$ cat src/rtl/gamepad_pkg.sv
// Shared constants and types for the gamepad Pmod receive path.
// Frame layout: FRAME_BITS bits, NUM_PADS words of PAD_BITS each, first pad
// shifted in lands in the upper word. An all-ones pad word means "no
// controller present".
package gamepad_pkg;

    localparam int FRAME_BITS = 24;
    localparam int PAD_BITS   = 12;
    localparam int NUM_PADS   = 2;

    typedef logic [PAD_BITS-1:0] pad_word_t;

    localparam pad_word_t PAD_EMPTY = 12'hFFF;

    // Register value reported when no frame (or no recent frame) is available.
    localparam logic [FRAME_BITS-1:0] FRAME_EMPTY = {NUM_PADS{PAD_EMPTY}};

endpackage

$ cat src/rtl/pmod_sync_edge.sv
// Brings one asynchronous Pmod pin into the clk domain.
// Ports:
//   clk   - system clock
//   rst   - asynchronous active-high reset
//   pin   - raw asynchronous pin
//   level - synchronized pin level
//   rise  - one-cycle registered pulse after a rising edge of the pin
module pmod_sync_edge (
    input  logic clk,
    input  logic rst,
    input  logic pin,
    output logic level,
    output logic rise
);

    logic meta;
    logic sync;
    logic hist;

    // rise is registered so downstream logic sees a clean flop output; this
    // is the extra stage that places a latch update three edges after capture.
    always_ff @(posedge clk or posedge rst) begin
        if (rst) begin
            meta <= 1'b0;
            sync <= 1'b0;
            hist <= 1'b0;
            rise <= 1'b0;
        end else begin
            meta <= pin;
            sync <= meta;
            hist <= sync;
            rise <= sync & ~hist;
        end
    end

    assign level = sync;

endmodule

$ cat src/rtl/gamepad_pmod_driver.sv
// Receives the gamepad Pmod serial stream and publishes the last good frame.
// Ports:
//   clk, rst            - system clock, asynchronous active-high reset
//   pmod_data           - serial data pin (level used, MSB first)
//   pmod_clk            - bit clock pin, data taken on its rising edge
//   pmod_latch          - frame-end strobe pin (rising edge ends a frame)
//   data_reg[23:0]      - last valid frame, [23:12] pad 1, [11:0] pad 0
//   data_valid          - one-cycle pulse when data_reg loads a good frame
//   frame_error         - one-cycle pulse when a frame had != 24 bits
// Configuration macro: GAMEPAD_TIMEOUT_EN enables a watchdog that forces
// data_reg to all-ones after TIMEOUT_CYCLES clocks without a valid frame.
module gamepad_pmod_driver
    import gamepad_pkg::*;
#(
    parameter int TIMEOUT_CYCLES = 1_048_576
) (
    input  logic                  clk,
    input  logic                  rst,
    input  logic                  pmod_data,
    input  logic                  pmod_clk,
    input  logic                  pmod_latch,
    output logic [FRAME_BITS-1:0] data_reg,
    output logic                  data_valid,
    output logic                  frame_error
);

    localparam logic [4:0] CNT_FULL = 5'(FRAME_BITS);
    localparam logic [4:0] CNT_MAX  = 5'd31;

    logic data_lvl;
    logic data_rise_unused;
    logic clk_lvl_unused;
    logic clk_rise;
    logic latch_lvl_unused;
    logic latch_rise;

    logic [FRAME_BITS-1:0] shift_reg;
    logic [4:0]            bit_cnt;
    logic                  good_latch;

    pmod_sync_edge u_sync_data (
        .clk   (clk),
        .rst   (rst),
        .pin   (pmod_data),
        .level (data_lvl),
        .rise  (data_rise_unused)
    );

    pmod_sync_edge u_sync_clk (
        .clk   (clk),
        .rst   (rst),
        .pin   (pmod_clk),
        .level (clk_lvl_unused),
        .rise  (clk_rise)
    );

    pmod_sync_edge u_sync_latch (
        .clk   (clk),
        .rst   (rst),
        .pin   (pmod_latch),
        .level (latch_lvl_unused),
        .rise  (latch_rise)
    );

    assign good_latch = latch_rise && (bit_cnt == CNT_FULL);

    // A latch and a bit clock in the same cycle: the latch judges the old
    // frame, and the bit becomes the first bit of the next frame.
    always_ff @(posedge clk or posedge rst) begin
        if (rst) begin
            shift_reg   <= '0;
            bit_cnt     <= '0;
            data_valid  <= 1'b0;
            frame_error <= 1'b0;
        end else begin
            data_valid  <= good_latch;
            frame_error <= latch_rise && !good_latch;
            if (clk_rise) begin
                shift_reg <= {shift_reg[FRAME_BITS-2:0], data_lvl};
                if (latch_rise)
                    bit_cnt <= 5'd1;
                else if (bit_cnt != CNT_MAX)
                    bit_cnt <= bit_cnt + 5'd1;
            end else if (latch_rise) begin
                bit_cnt <= '0;
            end
        end
    end

`ifdef GAMEPAD_TIMEOUT_EN
    localparam int WD_W = $clog2(TIMEOUT_CYCLES + 1);
    localparam logic [WD_W-1:0] WD_TC = WD_W'(TIMEOUT_CYCLES);

    logic [WD_W-1:0] wd_cnt;
    logic            wd_hit;

    assign wd_hit = (wd_cnt == WD_TC);

    // Sticks at terminal count until the next good frame restarts it.
    always_ff @(posedge clk or posedge rst) begin
        if (rst)
            wd_cnt <= '0;
        else if (data_valid)
            wd_cnt <= '0;
        else if (!wd_hit)
            wd_cnt <= wd_cnt + WD_W'(1);
    end

    always_ff @(posedge clk or posedge rst) begin
        if (rst)
            data_reg <= FRAME_EMPTY;
        else if (good_latch)
            data_reg <= shift_reg;
        else if (wd_hit)
            data_reg <= FRAME_EMPTY;
    end
`else
    logic unused_timeout_cfg;
    assign unused_timeout_cfg = (TIMEOUT_CYCLES != 0);

    always_ff @(posedge clk or posedge rst) begin
        if (rst)
            data_reg <= FRAME_EMPTY;
        else if (good_latch)
            data_reg <= shift_reg;
    end
`endif

endmodule

$ cat config.mk
export PLATFORM = asap7
export DESIGN_NAME = gamepad_pmod_driver
export DESIGN_NICKNAME = d
export VERILOG_FILES = /design/src/rtl/gamepad_pkg.sv /design/src/rtl/pmod_sync_edge.sv /design/src/rtl/gamepad_pmod_driver.sv
export SDC_FILE = /design/constraint.sdc
export NUM_CORES = 1
export LEC_CHECK = 0
export BUFFER_PORTS_ARGS = -buffer_cell BUFx2_ASAP7_75t_R
export CAP_MARGIN = 15
export CELL_PAD_IN_SITES_DETAIL_PLACEMENT = 1
export CELL_PAD_IN_SITES_GLOBAL_PLACEMENT = 2
export CORE_ASPECT_RATIO = 1.5
export CORE_MARGIN = 3
export CORE_UTILIZATION = 44
export CORNER = TC
export CTS_CLUSTER_SIZE = 8
export DETAILED_ROUTE_END_ITERATION = 8
export GPL_TIMING_DRIVEN = 1
export PLACE_DENSITY = 0.89
export SKIP_LAST_GASP = 1
export SLEW_MARGIN = 15
export SYNTH_ARGS = -nofsm -noshare
export SYNTH_HDL_FRONTEND = slang
export SYNTH_SLANG_ARGS = --single-unit
$ cat constraint.sdc
# times in ps, capacitances in fF
create_clock -name clk -period 595 [get_ports clk]
set_clock_uncertainty 20 [all_clocks]
set_input_delay 89.25 -clock clk [delete_from_list [all_inputs] [get_ports clk]]
set_output_delay 89.25 -clock clk [all_outputs]
set_load 10 [all_outputs]
==> results of run 1 <==
worst paths after layout:
path,start,endpoint,slack [ps],cells past startpoint
worst max-delay path,u_sync_latch.rise,data_reg[1],242,3
worst min-delay path,pmod_latch,u_sync_latch.meta,8,1
worst max register to register,u_sync_latch.rise,data_reg[1],242,3
worst min register to register,u_sync_clk.meta,u_sync_clk.level,26,1
max in group asynchronous,rst,data_reg[0],365,3
min in group asynchronous,rst,shift_reg[12],38,2
cells in the mapped netlist (2+ instances only):
cell and instances:
DFFASRHQNx1 65, INVx1 60, OA21x2 50, NAND2x1 26, OR5x1 25, BUFx2 11, OR3x1 4, AND2x2 3
BUFx12f 2, BUFx3 2, BUFx6f 2, NOR2x1 2, OA211x2 2
cell families after synthesis:
kind of cell | count (synthesis) | synth area share, %
compound gates | 54 | 13.4
buf+inv | 78 | 10.8
other cells | 1 | 0.105
flops | 65 | 59.4
simple gates | 65 | 16.3
placed cells by master, fill, tap and decap left out, types with 2 or more instances in the layout:
cell type,count
AND2x2,3
BUFx10,3
BUFx2,32
BUFx3,2
BUFx4,9
BUFx8,2
DFFASRHQNx1,65
INVx1,59
INVx2,2
NAND2x1,26
NOR2x1,2
OA211x2,2
OA21x2,50
OR3x1,4
OR5x1,25
TIEHIx1,65
power by group through the flow:
| stage | logic [uW] | clock network (uW) | registers [uW] |
|---|---|---|---|
| after floorplan | 37.4 | 0 | 122 |
| after global placement | 38.2 | 0 | 124 |
| after detailed placement | 38.8 | 0 | 124 |
| after CTS | 39.1 | 107 | 121 |
| after global routing | 41.6 | 112 | 122 |
| final | 39.0 | 106 | 121 |
routing by layer:
metal	GRT usage (%)	wire (um)	share of wire (%)
M2	7.56	279	37
M3	7.83	397	53
M4	1.66	53	7.0
M5	1.48	23	3.1
M6	0	0	0
M7	0	0	0
per-stage QoR:
| stage | cell area (um^2) | utilization [%] | hold slack [ps] | power [uW] | setup slack, ps |
|---|---|---|---|---|---|
| 6_report | 49.4 | 54.0 | 8.08 | 266 | 242 |
| 5_1_grt | 49.4 | 54.0 | 2.55 | 276 | 229 |
| 3_3_place_gp | 47.4 | 51.8 | 28.0 | 162 | 256 |
| 4_1_cts | 49.4 | 54.0 | 6.29 | 268 | 246 |
| 2_1_floorplan | 44.3 | - | 26.6 | 159 | 197 |
| 3_5_place_dp | 47.4 | 51.8 | 28.9 | 163 | 249 |
final cells by class:
type | instances | area [um^2] | share of cell area [%]
multi-input combinational | 119 | 12.3 | 24.9
sequential | 65 | 24.6 | 49.9
tie | 65 | 2.84 | 5.76
tap | 86 | 2.51 | 5.08
inverter | 61 | 2.70 | 5.46
timing repair buffer | 32 | 2.36 | 4.78
clock buffer | 16 | 2.03 | 4.10
==> impl_metrics.csv, run 1 <==
group,metric,value,unit
detailed_routing,routed_wl,753,um
clock_tree,cts_sinks,65,
place,dp.cells,428,
pwr,p_comb_share,14.7,%
clock_tree,post_cts_resized,0,
critical_path,path_cells,"INVx1 -> AND5x2 -> OA21x2",
floorplanning,die_w,13.9,um
critical_path,path_class,"reg2reg",
timing,post-route-min-period,353,ps
synth,ys_warn_count,1,
pwr,intPower,188,uW
clock_tree,postCtsSetupBuffers,0,
detailed_routing,drc,0,
critical_path,cp_max_fo,29,
grt,grt_max_degree,38,
critical_path,arrival,376,ps
synth,async_reset_ff_share,100,%
synth,synth_cells,263,
critical_path,critPathMaxStageDelay,129,ps
clock_tree,cts_max_path_buffers,2,
timing,finalHoldViolCount,0,
timing,maxSlewViolCount,0,
critical_path,end_kind,"flop",
floorplanning,ios,31,
pwr,p_leak,0.0334,uW
critical_path,cp_top_family,"flip-flops",
synth,synthFlopType,"DFFASRHQNx1",
pwr,pwr-share-clk,39.8,%
grt,grt_pass1_vias,2474,
timing,setup_tns,0,ps
place,place_congestion,0.514,
timing,finalCritPeriodShare,59.3,%
synth,yosysSeqAreaShare,59.4,%
grt,grt_util_all_layers,3.81,%
timing,fmax,2.83,GHz
place,dpl.hpwl,533,um
floorplanning,core,91.5,um^2
pwr,power_density,5380,mW/mm^2
synth,yosysTopAreaCellShare,59.4,%
floorplanning,start_util,45.3,%
synth,synth_cell_types,22,
timing,rsz0062_at_grt,"no",
timing,tightest_slew,185,ps
clock_tree,cts_buffers,9,
pwr,switching_power,77.6,uW
critical_path,crit_path_start_kind,"flop",
detailed_routing,wl_per_cell,1.70,um
clock_tree,path_clk_slew,19,ps
pwr,seqPwrFrac,45.6,%
clock_tree,worstSkewPairLatency,61,ps
synth,yosysTopAreaCell,"DFFASRHQNx1",
pwr,ir_drop,1.81,mV
clock_tree,cts_tree,"done",
detailed_routing,avgViaCountPerCell,5.82,
place,port_buffers,30,
critical_path,required,618,ps
detailed_routing,initialDrtViolationCount,55,
synth,synth_area,41.5,um^2
clock_tree,hold_buffers,0,
grt,overflow,0,
outcome,status,"completed",
floorplanning,die_h,17.9,um
layout,post_layout_nonfiller_instances,444,
pwr,swShare,29.2,%
layout,fillers,642,
clock_tree,htreeDepth,3,
critical_path,cpMaxStageDelayCell,"DFFASRHQNx1",
layout,diodes,0,
synth,yosys-top-cells-area,"DFFASRHQNx1, OA21x2, OR5x1",
grt,grt_pass1_wl,1.22,mm
synth,synth-seq-cells,65,
synth,avgSynthCellArea,0.158,um^2
floorplanning,rows,43,
detailed_routing,via_count,2583,
layout,syn_to_final_growth,19.1,%
timing,relSlewSlack,42.2,%
floorplanning,die_area,249,um^2
job,max_cap_viol_count,0,
critical_path,critical_path_buf_inv_count,1,
detailed_routing,drt_pass1_iterations,3,
detailed_routing,ant_nets,0,
layout,drive_above_1_share,30.2,%
timing,setup_viol,0,
layout,fin_nets,358,
min_path,hold_class,"in2reg",
clock_tree,ctsRootBufferMaster,"BUFx4",
Power figures use the tool's default switching activity.
==> run 2: changes to the inputs <==
- ABC_AREA: not set -> 1
- CORE_UTILIZATION: 44 -> 42
- PLACE_DENSITY: 0.89 -> 0.85
- clock period: 595 -> 360 ps (I/O delays scaled with it)
==> run 2 against run 1 <==
  * Count of clock-buffer cells in the layout decreased by 6
  * Register-to-register slack got worse by 150 ps
  * Critical path depth increased by 2
  * Sequential power increased by 67%
  * Design area increased by 1.9%
  * Hold slack got worse by 4.6 ps
  * Clock power increased by 40%
  * Global-route usage decreased by 0.11 points
  * Maximum frequency increased by 32%
  * Power increased by 52%
  * Wire length decreased by 4.5%
  * Core utilization increased by 0.31 points
  * Critical endpoint is now data_reg[12]
  * Highest routed layer unchanged
==> impl_metrics.csv, run 2 <==
group,metric,value,unit
outcome,status,"completed",
clock_tree,cts_tree,"done",
critical_path,path_class,"reg2reg",
clock_tree,post_cts_resized,0,
detailed_routing,wl_m2,253,um
pwr,p_leak,0.0341,uW
layout,fin_nets,354,
pwr,seqPwrFrac,50.0,%
timing,finalCritPeriodShare,74.3,%
pwr,switching_power,137,uW
place,port_buffers,30,
pwr,power_density,8040,mW/mm^2
critical_path,crit_path_start_kind,"flop",
grt,grt_pass1_wl,1.18,mm
layout,syn_to_final_growth,23.2,%
synth,synthFlopType,"DFFASRHQNx1",
layout,fillers,650,
timing,fmax,3.74,GHz
place,dpl.hpwl,515,um
grt,grt_util_all_layers,3.70,%
floorplanning,rows,43,
timing,post-route-min-period,268,ps
synth,yosysSeqAreaShare,60.3,%
min_path,hold_class,"in2reg",
detailed_routing,avgViaCountPerCell,5.44,
grt,grt_pass1_vias,2342,
pwr,intPower,268,uW
critical_path,cp_max_fo,25,
timing,tightest_slew,146,ps
timing,rsz0062_at_grt,"no",
detailed_routing,initialDrtViolationCount,79,
critical_path,required,382,ps
synth,ys_warn_count,1,
pwr,p_comb_share,13.5,%
clock_tree,cts_max_path_buffers,2,
synth,ys_top_cells_by_count,"DFFASRHQNx1, OAI21x1, INVx1",
place,place_congestion,0.506,
pwr,ir_drop,2.52,mV
timing,setup_viol,0,
critical_path,arrival,289,ps
critical_path,end_kind,"flop",
clock_tree,cts_sinks,65,
clock_tree,worstSkewPairLatency,63,ps
layout,fin_area,50.4,um^2
detailed_routing,via_count,2393,
synth,synth_cell_types,20,
layout,final_cell_mix,"DFFASRHQNx1, TIEHIx1, OAI21x1",
floorplanning,die_area,254,um^2
detailed_routing,wl_per_cell,1.63,um
timing,finalHoldViolCount,0,
detailed_routing,ant_nets,0,
detailed_routing,route.m3.wl,380,um
synth,synth-seq-cells,65,
layout,diodes,0,
synth,yosysTopAreaCellShare,60.3,%
detailed_routing,routed_wl,719,um
place,place_area,48.1,um^2
floorplanning,core,92.8,um^2
clock_tree,path_clk_slew,23,ps
grt,overflow,0,
clock_tree,htreeDepth,3,
clock_tree,cts_buffers,9,
pwr,swShare,33.9,%
synth,yosys-top-cells-area,"DFFASRHQNx1, OAI21x1, AOI21x1",
detailed_routing,drt_pass1_iterations,3,
job,max_cap_viol_count,0,
synth,synth_cells,240,
synth,yosysTopAreaCell,"DFFASRHQNx1",
timing,relSlewSlack,54.5,%
floorplanning,start_util,44.0,%
layout,drive_above_1_share,27.1,%
floorplanning,ios,31,
synth,async_reset_ff_share,100,%
synth,avgSynthCellArea,0.170,um^2
timing,maxSlewViolCount,0,
detailed_routing,wl_m4,58,um
synth,synth_most_common_cell,"DFFASRHQNx1",
synth,synth_area,40.9,um^2
floorplanning,die_h,18.1,um
detailed_routing,drc,0,
pwr,pwr-share-clk,36.5,%
grt,grt_max_degree,28,
floorplanning,die_w,14.1,um
clock_tree,ctsRootBufferMaster,"BUFx4",
timing,setup_tns,0,ps
## run 2: kinds of logic (layout without fill, tap and decap cells)
group | Yosys count | count (layout) | share of synthesized area (%)
compound gates | 79 | 79 | 22.3
xor+xnor | 1 | 1 | 0.392
buf+inv | 53 | 103 | 7.03
flops | 65 | 65 | 60.3
other cells | 1 | 65 | 0.107
simple gates | 41 | 41 | 9.92
## run 2: timing repair
action	in CTS	in global routing
setup buffers	0	0
hold endpoints to repair	19	2
hold buffers	7	2
## run 2: worst paths after layout
path	depth (start not counted)	slack, ps	from	end
max	5	92	bit_cnt[0]	data_reg[12]
min	3	3	pmod_data	u_sync_data.meta
max reg2reg	5	92	bit_cnt[0]	data_reg[12]
min reg2reg	1	27	u_sync_data.meta	u_sync_data.level
max in group asynchronous	4	203	rst	data_reg[5]
min in group asynchronous	3	8	rst	u_sync_clk.meta
## run 2: layer usage
| layer | global-route usage (%) | up-vias | share of wire (%) |
|---|---|---|---|
| M7 | 0 | - | 0 |
| M6 | 0 | 0 | 0 |
| M5 | 1.72 | 0 | 3.6 |
| M4 | 1.72 | 28 | 8.1 |
| M3 | 7.48 | 80 | 53 |
| M2 | 7.21 | 1380 | 35 |
| M1 | - | 905 | - |
## run 2: cell type report
| type | count | area [um^2] | share of cell area (%) |
|---|---|---|---|
| well taps | 86 | 2.51 | 4.98 |
| clock inverters | 6 | 0.496 | 0.984 |
| flip-flops and latches | 65 | 24.6 | 48.9 |
| clock buffers | 10 | 1.12 | 2.23 |
| inverters | 41 | 1.87 | 3.71 |
| tie cells | 65 | 2.84 | 5.65 |
| multi-input cells | 121 | 13.3 | 26.4 |
| repair buffers | 46 | 3.57 | 7.09 |
## run 2: per-stage QoR
step	util [%]	cells	hold slack [ps]	setup WS (ps)	total power, uW
floorplan	-	304	23.6	109	252
global placement	51.8	415	26.8	100	259
detailed placement	51.8	415	27.8	97.1	261
CTS	54.1	438	1.06	96.1	407
global route	54.3	440	0.0207	84.7	419
finish	54.3	440	3.46	92.5	405
## run 2: power groups by stage
stage | Combinational [uW] | Clock [uW] | Sequential [uW]
after floorplan | 48.0 | 0 | 204
after global placement | 52.4 | 0 | 207
after detailed placement | 53.4 | 0 | 207
after CTS | 54.7 | 149 | 203
after global routing | 58.6 | 157 | 204
final | 54.8 | 148 | 202
## run 2: critical path: stages (launching register included)
cell	delay, ps
DFFASRHQNx1	81
AND2x4	35
NAND3x2	13
BUFx3	55
OAI21x1	22
OAI21x1	11
==> run 3: changes to the inputs <==
- CORE_UTILIZATION: 42 -> 38
- PLACE_DENSITY: 0.85 -> 0.81
- clock period: 360 -> 237 ps (I/O delays scaled with it)
==> run 3 against run 2 <==
  * Sequential power up 51%
  * Core utilization down 3.6 points
  * First-iteration DRC count down 51%
  * Wire length up 2.8%
  * Maximum frequency up 16%
  * Global-route usage down 0.13 points
  * Combinational power up 68%
  * Flip-flop and latch count unchanged
  * Largest cell class unchanged
  * Highest routed layer unchanged
==> impl_metrics.csv, run 3 (synthesized netlist as in run 2, its figures left out) <==
group,metric,value,unit
outcome,status,"completed",
detailed_routing,wl_per_cell,1.61,um
detailed_routing,via_count,2439,
min_path,holdPathEnd,"u_sync_data.meta",
clock_tree,ctsRootBufferMaster,"BUFx4",
layout,ff_latch_area,24.6,um^2
floorplanning,die_h,18.7,um
timing,maxSlewViolCount,0,
critical_path,end_kind,"flop",
critical_path,r2r_start,"bit_cnt[4]",
place,port_buffers,30,
grt,grt_max_degree,41,
pwr,ir_drop,2.94,mV
pwr,power_density,12700,mW/mm^2
critical_path,r2r_slack,6,ps
critical_path,reg2regPathDepth,5,
floorplanning,core,105,um^2
timing,finalHoldViolCount,0,
clock_tree,cts_buffers,9,
timing,rsz0062_at_grt,"yes",
clock_tree,path_clk_slew,20,ps
critical_path,path_class,"reg2reg",
clock_tree,cts_max_path_buffers,2,
layout,final_cell_mix,"DFFASRHQNx1, TIEHIx1, OAI21x1",
critical_path,crit_path_start_kind,"flop",
detailed_routing,avgViaCountPerCell,5.33,
floorplanning,start_util,39.1,%
floorplanning,die_area,271,um^2
critical_path,required,259,ps
detailed_routing,drc,0,
layout,diodes,0,
critical_path,cp_max_fo,25,
layout,multiInputGateArea,13.4,um^2
grt,grt_util_all_layers,3.57,%
layout,fin_area,53.0,um^2
clock_tree,htreeDepth,3,
detailed_routing,routed_wl,739,um
detailed_routing,initialDrtViolationCount,39,
layout,fin_nets,366,
detailed_routing,drt_pass1_iterations,4,
grt,grt_pass1_wl,1.23,mm
layout,fillers,691,
floorplanning,die_w,14.5,um
timing,tightest_slew,88.3,ps
timing,finalCritPeriodShare,97.6,%
min_path,hold_class,"in2reg",
critical_path,arrival,253,ps
clock_tree,cts_sinks,65,
timing,relSlewSlack,72.4,%
timing,setup_viol,0,
detailed_routing,ant_nets,0,
clock_tree,worstSkewPairLatency,61,ps
min_path,hold_start,"pmod_data",
grt,grt_pass1_vias,2379,
layout,syn_to_final_growth,29.8,%
pwr,p_leak,0.0400,uW
place,place_area,49.1,um^2
grt,overflow,0,
floorplanning,rows,46,
timing,post-route-min-period,231,ps
critical_path,rr_endpoint,"data_reg[9]",
place,post-place-ws,2.96,ps
place,place_congestion,0.521,
floorplanning,ios,31,
timing,setup_tns,0,ps
layout,drive_above_1_share,30.1,%
place,dpl.hpwl,534,um
clock_tree,cts_tree,"done",
job,max_cap_viol_count,0,
pwr,power,671,uW
timing,setup_ws,5.64,ps
timing,fmax,4.32,GHz
timing,hold_ws,4.31,ps
min_path,hold_depth,4,
## run 3: cell types whose count changed in the layout (fill, tap and decap cells not counted), sizes merged
cell  delta
INV      -6
BUF     +18
## run 3: worst max-delay path by stage
| stage | startpoint | end | slack [ps] | depth (start not counted) |
|---|---|---|---|---|
| finish | bit_cnt[4] | data_reg[9] | 6 | 5 |
| global route | data_reg[15] | data_reg[15] | -1 | 2 |
| CTS | data_reg[15] | data_reg[15] | 0.02 | 2 |
| detailed placement | bit_cnt[0] | bit_cnt[2] | 3 | 6 |
| global placement | bit_cnt[4] | data_reg[10] | 7 | 5 |
| floorplan | bit_cnt[0] | data_reg[10] | -6 | 5 |
## run 3: metal layers
metal	routed length, um	GRT usage, %	up-vias	share of wire, %
M7	0	0	-	0
M6	0	0	0	0
M5	22	1.28	0	3.0
M4	44	1.75	28	6.0
M3	400	7.52	74	54
M2	271	6.79	1408	37
M1	-	-	929	-
## run 3: timing repair
| item | CTS | global route |
|---|---|---|
| hold buffers | 12 | 0 |
| setup endpoints to repair | 13 | 20 |
| pin swaps | 0 | 3 |
| cloned | 0 | 0 |
| setup buffers | 0 | 3 |
| gates resized for setup | 13 | 22 |
| hold endpoints to repair | 54 | 0 |
## run 3: critical path: stages (launching register included)
cell and delay (ps):
DFFASRHQNx1 71, NOR2x2 23, NAND3x2 23, BUFx6f 35, OAI21x1 19, OAI21x1 11
## run 3: layout make-up
type	instances	area share, %
clock buffer	16	3.96
inverter	41	3.52
multi-input combinational	121	25.3
sequential	65	46.5
tap	92	5.06
tie	65	5.36
timing repair buffer	58	10.3
## run 3: power by group
part,switching (uW),internal (uW)
Sequential,32.6,274
Clock,110,163
Combinational,50.7,41.1
## run 3: stage by stage
stage | util, % | cells
floorplan | - | 304
global placement | 46.9 | 427
detailed placement | 46.9 | 427
CTS | 49.9 | 455
global route | 50.7 | 458
finish | 50.7 | 458
